$ cat src/rtl/alu_op_sequencer.sv
// alu_op_sequencer
//
// Requester-side driver for the 32-bit combinational ALU. Accepts one
// operation at a time, registers the operands and opcode onto the ALU
// inputs, waits a fixed number of clock edges for the ALU path (including
// the multiplier) to settle, captures the result and zero flag, and then
// offers them as a response.
//
// Handshake semantics (both channels): a transfer happens on a rising edge
// where valid and ready are both 1. REQ_READY depends only on the state
// register, never on REQ_VALID. Once RSP_VALID is raised, RSP_DATA,
// RSP_ZERO and RSP_ERR hold steady until the edge where RSP_READY=1 is seen.
//
// Ports:
//   CLK, RST          clock (rising edge), synchronous active-low reset
//   REQ_VALID/READY   request handshake
//   REQ_OP1/OP2/OPRN  request operands and opcode
//   ALU_OP1/OP2/OPRN  registered drive to the ALU (ALU_OPRN is 0 when idle)
//   ALU_OUT/ALU_ZERO  ALU result and zero flag
//   RSP_VALID/READY   response handshake
//   RSP_DATA/ZERO/ERR captured result, zero flag, undefined-opcode flag
//   BUSY              high whenever the FSM is not idle
//   OP_COUNT          completed response handshakes, wraps
module alu_op_sequencer #(
  parameter int DATA_WIDTH    = 32,
  parameter int OPRN_WIDTH    = 6,
  parameter int SETTLE_CYCLES = 2,
  parameter int COUNT_WIDTH   = 16
) (
  input  logic                   CLK,
  input  logic                   RST,
  input  logic                   REQ_VALID,
  output logic                   REQ_READY,
  input  logic [DATA_WIDTH-1:0]  REQ_OP1,
  input  logic [DATA_WIDTH-1:0]  REQ_OP2,
  input  logic [OPRN_WIDTH-1:0]  REQ_OPRN,
  output logic [DATA_WIDTH-1:0]  ALU_OP1,
  output logic [DATA_WIDTH-1:0]  ALU_OP2,
  output logic [OPRN_WIDTH-1:0]  ALU_OPRN,
  input  logic [DATA_WIDTH-1:0]  ALU_OUT,
  input  logic                   ALU_ZERO,
  output logic                   RSP_VALID,
  input  logic                   RSP_READY,
  output logic [DATA_WIDTH-1:0]  RSP_DATA,
  output logic                   RSP_ZERO,
  output logic                   RSP_ERR,
  output logic                   BUSY,
  output logic [COUNT_WIDTH-1:0] OP_COUNT
);

  typedef enum logic [1:0] {
    S_IDLE   = 2'd0,
    S_SETTLE = 2'd1,
    S_RESP   = 2'd2
  } state_t;

  state_t     state_q;
  state_t     state_d;
  logic [3:0] cnt_q;
  logic       oprn_legal;

  // Defined operations are 0x01..0x09; everything else (including any value
  // with upper bits set) is rejected without ever sampling the ALU, whose
  // output is high-impedance for undefined opcodes.
  assign oprn_legal = (REQ_OPRN != '0) && (REQ_OPRN <= OPRN_WIDTH'(9));

  assign REQ_READY = (state_q == S_IDLE);
  assign BUSY      = (state_q != S_IDLE);

  always_comb begin
    state_d = state_q;
    case (state_q)
      S_IDLE:   if (REQ_VALID) state_d = oprn_legal ? S_SETTLE : S_RESP;
      S_SETTLE: if (cnt_q == 4'd0) state_d = S_RESP;
      S_RESP:   if (RSP_READY) state_d = S_IDLE;
      default:  state_d = S_IDLE;
    endcase
  end

  always_ff @(posedge CLK) begin
    if (!RST) begin
      state_q   <= S_IDLE;
      cnt_q     <= 4'd0;
      ALU_OP1   <= '0;
      ALU_OP2   <= '0;
      ALU_OPRN  <= '0;
      RSP_VALID <= 1'b0;
      RSP_DATA  <= '0;
      RSP_ZERO  <= 1'b0;
      RSP_ERR   <= 1'b0;
      OP_COUNT  <= '0;
    end else begin
      state_q <= state_d;
      case (state_q)
        S_IDLE: begin
          if (REQ_VALID) begin
            if (oprn_legal) begin
              ALU_OP1  <= REQ_OP1;
              ALU_OP2  <= REQ_OP2;
              ALU_OPRN <= REQ_OPRN;
              // Counts down to zero; the capture happens on the edge that
              // sees zero, giving SETTLE_CYCLES edges after the accept.
              cnt_q    <= 4'(SETTLE_CYCLES - 1);
            end else begin
              RSP_DATA  <= '0;
              RSP_ZERO  <= 1'b0;
              RSP_ERR   <= 1'b1;
              RSP_VALID <= 1'b1;
            end
          end
        end
        S_SETTLE: begin
          if (cnt_q != 4'd0) begin
            cnt_q <= cnt_q - 4'd1;
          end else begin
            RSP_DATA  <= ALU_OUT;
            RSP_ZERO  <= ALU_ZERO;
            RSP_ERR   <= 1'b0;
            RSP_VALID <= 1'b1;
          end
        end
        S_RESP: begin
          if (RSP_READY) begin
            RSP_VALID <= 1'b0;
            OP_COUNT  <= OP_COUNT + COUNT_WIDTH'(1);
            ALU_OPRN  <= '0;
          end
        end
        default: ;
      endcase
    end
  end

endmodule

$ cat config.mk
export PLATFORM = asap7
export DESIGN_NAME = alu_op_sequencer
export DESIGN_NICKNAME = d
export VERILOG_FILES = /design/src/rtl/alu_op_sequencer.sv
export SDC_FILE = /design/constraint.sdc
export NUM_CORES = 1
export LEC_CHECK = 0
export BUFFER_PORTS_ARGS = -buffer_cell BUFx4_ASAP7_75t_R
export CAP_MARGIN = 20
export CORE_AREA = 2.5 2.5 17 20
export CORNER = TC
export DETAILED_ROUTE_END_ITERATION = 6
export DIE_AREA = 0 0 19.5 22.5
export GPL_TIMING_DRIVEN = 0
export SYNTH_ARGS = -nofsm -noshare
export SYNTH_HDL_FRONTEND = slang
export SYNTH_SLANG_ARGS = --single-unit
export TNS_END_PERCENT = 100
$ cat constraint.sdc
# times in ps, capacitances in fF
create_clock -name CLK -period 300 [get_ports CLK]
set_input_delay 30 -clock CLK [delete_from_list [all_inputs] [get_ports CLK]]
set_output_delay 30 -clock CLK [all_outputs]
set_load 3 [all_outputs]
==> flow_metrics.tcl, run 1 <==
set metrics [dict create \
    status "finished, final reports clean" \
    clock_power_share_pct 42.7 \
    num-nets-final 1116 \
    ir_drop_mv 4.83 \
    hold_path_depth 3 \
    crit_arrival_ps 351 \
    grt.total_usage_pct 6.58 \
    m3WireLength_um 1040 \
    synth_nets 677 \
    synth_area_leaders "DFFHQNx1 50%, OA211x2 10%, AO21x1 7.9%, INVx1 7.9%, AO32x1 5.4%" \
    p_int_mw 0.974 \
    num_vias 6824 \
    tightest_slew_ps 61.0 \
    drive_above_1_share_pct 57.9 \
    r2r-end "OP_COUNT[14]" \
    max_cap_violations 0 \
    wl_per_cell_um 2.14 \
    viasPerCell 5.93 \
    ant_nets 0 \
    wl_m4_um 355 \
    io_pins 230 \
    rows 64 \
    synth.distinct_cells 28 \
    gp_congestion 0.529 \
    stdcell_area_um2 120 \
    powerDensity_nw_per_um2 10800 \
    die_h_um 22.5 \
    p_sw_mw 0.319 \
    htreeDepth 4 \
    worst-path-max-fanout 10 \
    drc_errors 0 \
    netlist_area_um2 73.8 \
    clockBufferDepth 2 \
    drt_iter0_drc 161 \
    start_kind "flip-flop" \
    swShare_pct 24.7 \
    power_frac_comb_pct 16.3 \
    cp.required_ps 369 \
    clock-root-buffer "BUFx4" \
    min_period_ps 282 \
    max_clock_freq_mhz 3540 \
    die_w_um 19.5 \
    ys_warn_count 1 \
    grt_pass1_vias 6416 \
    ys_ff_latch 127 \
    first_pass_iters 4 \
    m2_length_um 925 \
    synth.largest_area_cell "DFFHQNx1" \
    worst_clock_skew_ps 5.41 \
    r2r_cells 6 \
    hold_path_end "ALU_OP1[17]" \
    p_leak_nw 129 \
    portBuffers 229 \
    r2r-start "OP_COUNT[0]" \
    grt_start_max_net_pins 17 \
    postCtsSetupRepairBufs 0 \
    clk_pin_slew_worst_paths_ps 15 \
    grt_pass1_wl_um 3660 \
    path_class "reg2reg" \
    dp_hpwl_um 1830 \
    dpl_cell_area_um2 101 \
    syn_area_per_cell_um2 0.129 \
    cp-end-kind "flip-flop" \
    routed_wl_um 2460 \
    area_delta_synth_final_pct 62.9 \
    cts_tree "done" \
    slew_viol_final 0 \
    seqPwrFrac_pct 41.0 \
    syn_inst 570 \
    cts_sinks 127 \
    core_area_um2 249 \
    diodes 0 \
    synth_async_sr_flop_share_pct 0 \
    yosysTopAreaCellShare_pct 50.2 \
    grt_remaining_overflow 0 \
    hold_viol_final 0 \
    dieArea_um2 439 \
    numCtsBuffers 17 \
    insertion_delay_ps 83 \
    min-delay-start "REQ_OP1[17]" \
    cts_resized 0 \
    relSlewSlack_pct 80.9 \
    hp-class "in2reg" \
    initial_core_util_pct 29.6 \
    ys.flop_type "DFFHQNx1" \
    yosysSeqAreaShare_pct 50.2 \
    fin_tns_setup_ps 0 \
    regToRegSetupSlack_ps 18 \
    rsz0062_at_grt "no" \
    fill_cells 1223 \
    setup_viol 0 \
    period_share_pct 94.1 \
]
-- Yosys cell counts, types with 2 or more instances --
cell type / count
NOR2x1: 5
XNOR2x2: 7
DFFHQNx1: 127
AO21x1: 67
OAI21x1: 8
BUFx2: 42
INVx1: 134
AO32x1: 34
OR5x1: 2
OR4x1: 6
OR4x2: 2
AND3x2: 2
AND3x1: 19
AND4x1: 4
OR3x1: 12
BUFx6f: 2
NAND2x1: 9
AND2x2: 10
OA21x2: 4
OA211x2: 66
-- stage by stage --
step	worst slack [ps]	power (mW)	util (%)	instances	hold WS [ps]
after global routing	11.4	1.33	48.2	1150	-0.821
final	17.8	1.29	48.2	1150	4.38
after global placement	11.2	0.716	40.5	927	59.4
after detailed placement	11.1	0.716	40.5	927	59.7
after CTS	18.0	1.30	47.2	1116	0.0437
after floorplan	25.0	0.638	-	570	40.4
-- critical path: stages, from the launching register on --
cell and delay [ps]:
DFFHQNx1 63, OR3x1 34, OR4x1 41, BUFx6f 23, OR4x2 59, OAI21x1 18
AND3x2 29
-- registers in the layout (all words and copies together) (netlist names) --
name and cells:
ALU_OP1 32, ALU_OP2 32, RSP_DATA 32, OP_COUNT 16, ALU_OPRN 6, cnt_q 4
state_q 2, RSP_ERR 1, RSP_VALID 1, RSP_ZERO 1
-- final cells by class --
class	instances	area, um2	share of cell area (%)
sequential	127	37.0	30.8
tap	128	3.73	3.11
clock buffer	23	4.52	3.76
timing repair buffer	420	37.3	31.0
inverter	135	5.93	4.94
multi-input combinational	263	27.4	22.8
clock inverter	9	0.846	0.704
buffer	45	3.44	2.86
-- placed cells by master, fill, tap and decap left out, types with 6 or more instances in the layout --
master    Yosys  layout
OR3x1        12      12
NAND2x1       9       9
AND3x1       19      19
XNOR2x2       7       7
BUFx10        0      18
OA211x2      66      66
AND2x2       10      10
BUFx4         0     230
AO32x1       34      34
BUFx2        42     234
INVx1       134     134
OAI21x1       8       8
OR4x1         6       6
DFFHQNx1    127     127
AO21x1       67      67
-- kinds of logic after synthesis --
kind of cell	after synthesis	synth area share, %
compound gates	181	26.0
xor+xnor	8	1.76
buf+inv	180	12.7
flops	127	50.2
simple gates	74	9.31
-- routing by layer --
layer  part of all wire (%)  vias up  GRT usage, %
M3                       42      408          11.8
M4                       14      115          5.32
M6                        0        0             0
M2                       38     3502          13.0
M5                      5.6        0          2.41
M7                        0        -             0
M1                        -     2799             -
-- what timing repair did --
action                                  CTS  global route
endpoints found under the hold margin   103            34
endpoints found under the setup margin    0             0
hold buffers                            157            34
-- power groups by stage --
stage	registers [mW]	logic [mW]	clock network, mW
after floorplan	0.546	0.0921	0
after detailed placement	0.547	0.169	0
after CTS	0.530	0.205	0.563
final	0.530	0.211	0.552
after global routing	0.530	0.222	0.580
after global placement	0.547	0.170	0
-- worst max path at each step --
stage | from | endpoint | slack [ps] | cells past startpoint
6_report | OP_COUNT[0] | OP_COUNT[14] | 18 | 6
5_1_grt | OP_COUNT[0] | OP_COUNT[14] | 11 | 6
4_1_cts | OP_COUNT[0] | OP_COUNT[14] | 18 | 6
3_5_place_dp | REQ_OPRN[3] | ALU_OP1[2] | 11 | 7
3_3_place_gp | REQ_OPRN[3] | ALU_OP1[4] | 11 | 7
2_1_floorplan | OP_COUNT[0] | OP_COUNT[14] | 25 | 6
No activity file was read; power rests on OpenSTA's default activity.
==> run 2, diff against run 1 <==
- PLACE_DENSITY: unset -> 0.61
==> run 2 against run 1 <==
Effect of this change:
- cell count is the same
- register-to-register slack worse by 4 ps
- wire length rose by 0.20%
- sequential share of layout area up 0.075 points
- non-clock buffer count up 2
- first-iteration DRC count shrank 16%
- flip-flop and latch count stayed put
- setup slack worse by 4.2 ps
- critical path type unchanged
==> flow_metrics.tcl, run 2 (synthesis results as in run 1) <==
set metrics [dict create \
    status "finished, final reports clean" \
    cp.required_ps 369 \
    slowest_stage "DFFHQNx1" \
    min_period_ps 286 \
    rsz0062_at_grt "no" \
    crit_arrival_ps 356 \
    m2_length_um 914 \
    grt_pass1_wl_um 3660 \
    clock_power_share_pct 41.0 \
    worst-path-max-fanout 10 \
    die_h_um 22.5 \
    path_class "reg2reg" \
    wl_per_cell_um 2.14 \
    cp_slowest_stage_delay_ps 63 \
    pre_cts_ws_ps 12.1 \
    ir_drop_mv 3.11 \
    cts_tree "done" \
    hp-class "in2reg" \
    setup_viol 0 \
    htreeDepth 4 \
    max_cap_violations 0 \
    grt_start_max_net_pins 17 \
    tightest_slew_ps 61.7 \
    grt.total_usage_pct 6.59 \
    gp_congestion 0.529 \
    start_kind "flip-flop" \
    swShare_pct 23.4 \
    fin_tns_setup_ps 0 \
    viasPerCell 5.94 \
    power_frac_comb_pct 16.8 \
    portBuffers 229 \
    max_clock_freq_mhz 3490 \
    m3WireLength_um 1030 \
    io_pins 230 \
    area_delta_synth_final_pct 62.5 \
    first_pass_iters 3 \
    relSlewSlack_pct 80.7 \
    dieArea_um2 439 \
    ant_nets 0 \
    p_sw_mw 0.295 \
    wl_m4_um 373 \
    initial_core_util_pct 29.6 \
    rows 64 \
    routed_wl_um 2470 \
    worst_slack_ps 13.6 \
    clk_pin_slew_worst_paths_ps 14 \
    powerDensity_nw_per_um2 10500 \
    die_w_um 19.5 \
    core_area_um2 249 \
    clockBufferDepth 2 \
    p_int_mw 0.964 \
    cts_resized 0 \
    cp-end-kind "flip-flop" \
    grt_remaining_overflow 0 \
    insertion_delay_ps 84 \
    hold_viol_final 0 \
    slew_viol_final 0 \
    diodes 0 \
    crit_chain "OR3x1 > OR4x1 > BUFx6f > OR4x2 > OAI21x1 > AND3x2" \
    seqPwrFrac_pct 42.2 \
    fill_cells 1222 \
    numCtsBuffers 17 \
    drc_errors 0 \
    num_vias 6828 \
    dp_hpwl_um 1840 \
    drive_above_1_share_pct 57.9 \
    worst_clock_skew_ps 5.60 \
    grt_pass1_vias 6578 \
    num-nets-final 1118 \
    clock-root-buffer "BUFx4" \
    drt_iter0_drc 136 \
    period_share_pct 95.5 \
    largestRegisters "ALU_OP1: 32 flops, ALU_OP2: 32 flops, RSP_DATA: 32 flops" \
    cts_sinks 127 \
    p_leak_nw 129 \
    layout_commonest_cell "BUFx2" \
    final_cell_mix "237 x BUFx2, 230 x BUFx4, 134 x INVx1" \
]
## run 2: cell count changes in the layout (fill, tap and decap cells not counted), sizes merged
cell	previous run	this run
BUF	488	494
INV	144	138
## run 2: worst max-delay path, delay by kind of cell, from the launching register on
family / cells / cell delay [ps]
flops: 1 / 63
compound gates: 1 / 18
buf+inv: 1 / 23
simple gates: 4 / 164
## run 2: layout make-up
cell class                 count  area [um2]  area share, %
tap                          128        3.73           3.11
sequential                   127        37.0           30.9
multi-input combinational    263        27.4           22.8
clock buffer                  27        4.71           3.93
buffer                        45        3.44           2.87
inverter                     135        5.93           4.95
clock inverter                 3       0.219          0.182
timing repair buffer         422        37.4           31.2
## run 2: repair_timing
item,CTS,global route
endpoints found under the hold margin,103,35
setup buffers,0,0
hold buffers,158,35
## run 2: path summary, 6_finish.rpt
check                                 start            to  slack [ps]  cells after the start
worst max-delay path            OP_COUNT[0]  OP_COUNT[14]          14                      6
worst min-delay path            REQ_OP2[29]   ALU_OP2[29]           4                      3
worst max register to register  OP_COUNT[0]  OP_COUNT[14]          14                      6
worst min register to register  ALU_OPRN[5]   ALU_OPRN[5]          61                      2
## run 2: per-layer routing
metal  GRT usage, %  vias up
M5             2.63        2
M4             5.37      115
M7                0        -
M2             13.1     3466
M6                0        0
M3             11.6      444
M1                -     2801
## run 2: power groups by stage
stage | registers, mW | clock network [mW] | logic, mW
finish | 0.531 | 0.516 | 0.211
detailed placement | 0.547 | 0 | 0.170
CTS | 0.532 | 0.525 | 0.205
global placement | 0.547 | 0 | 0.170
global route | 0.531 | 0.541 | 0.222
floorplan | 0.546 | 0 | 0.0921
## run 2: per-stage QoR
step | cells | cell area, um2 | utilization [%] | power (mW) | hold WS (ps)
final | 1150 | 120 | 48.1 | 1.26 | 4.40
after global routing | 1150 | 120 | 48.1 | 1.29 | 0.00851
after CTS | 1115 | 117 | 47.1 | 1.26 | 0.0102
after detailed placement | 927 | 101 | 40.5 | 0.716 | 59.4
after global placement | 927 | 101 | 40.5 | 0.716 | 59.3
after floorplan | 570 | 73.8 | - | 0.638 | 40.4
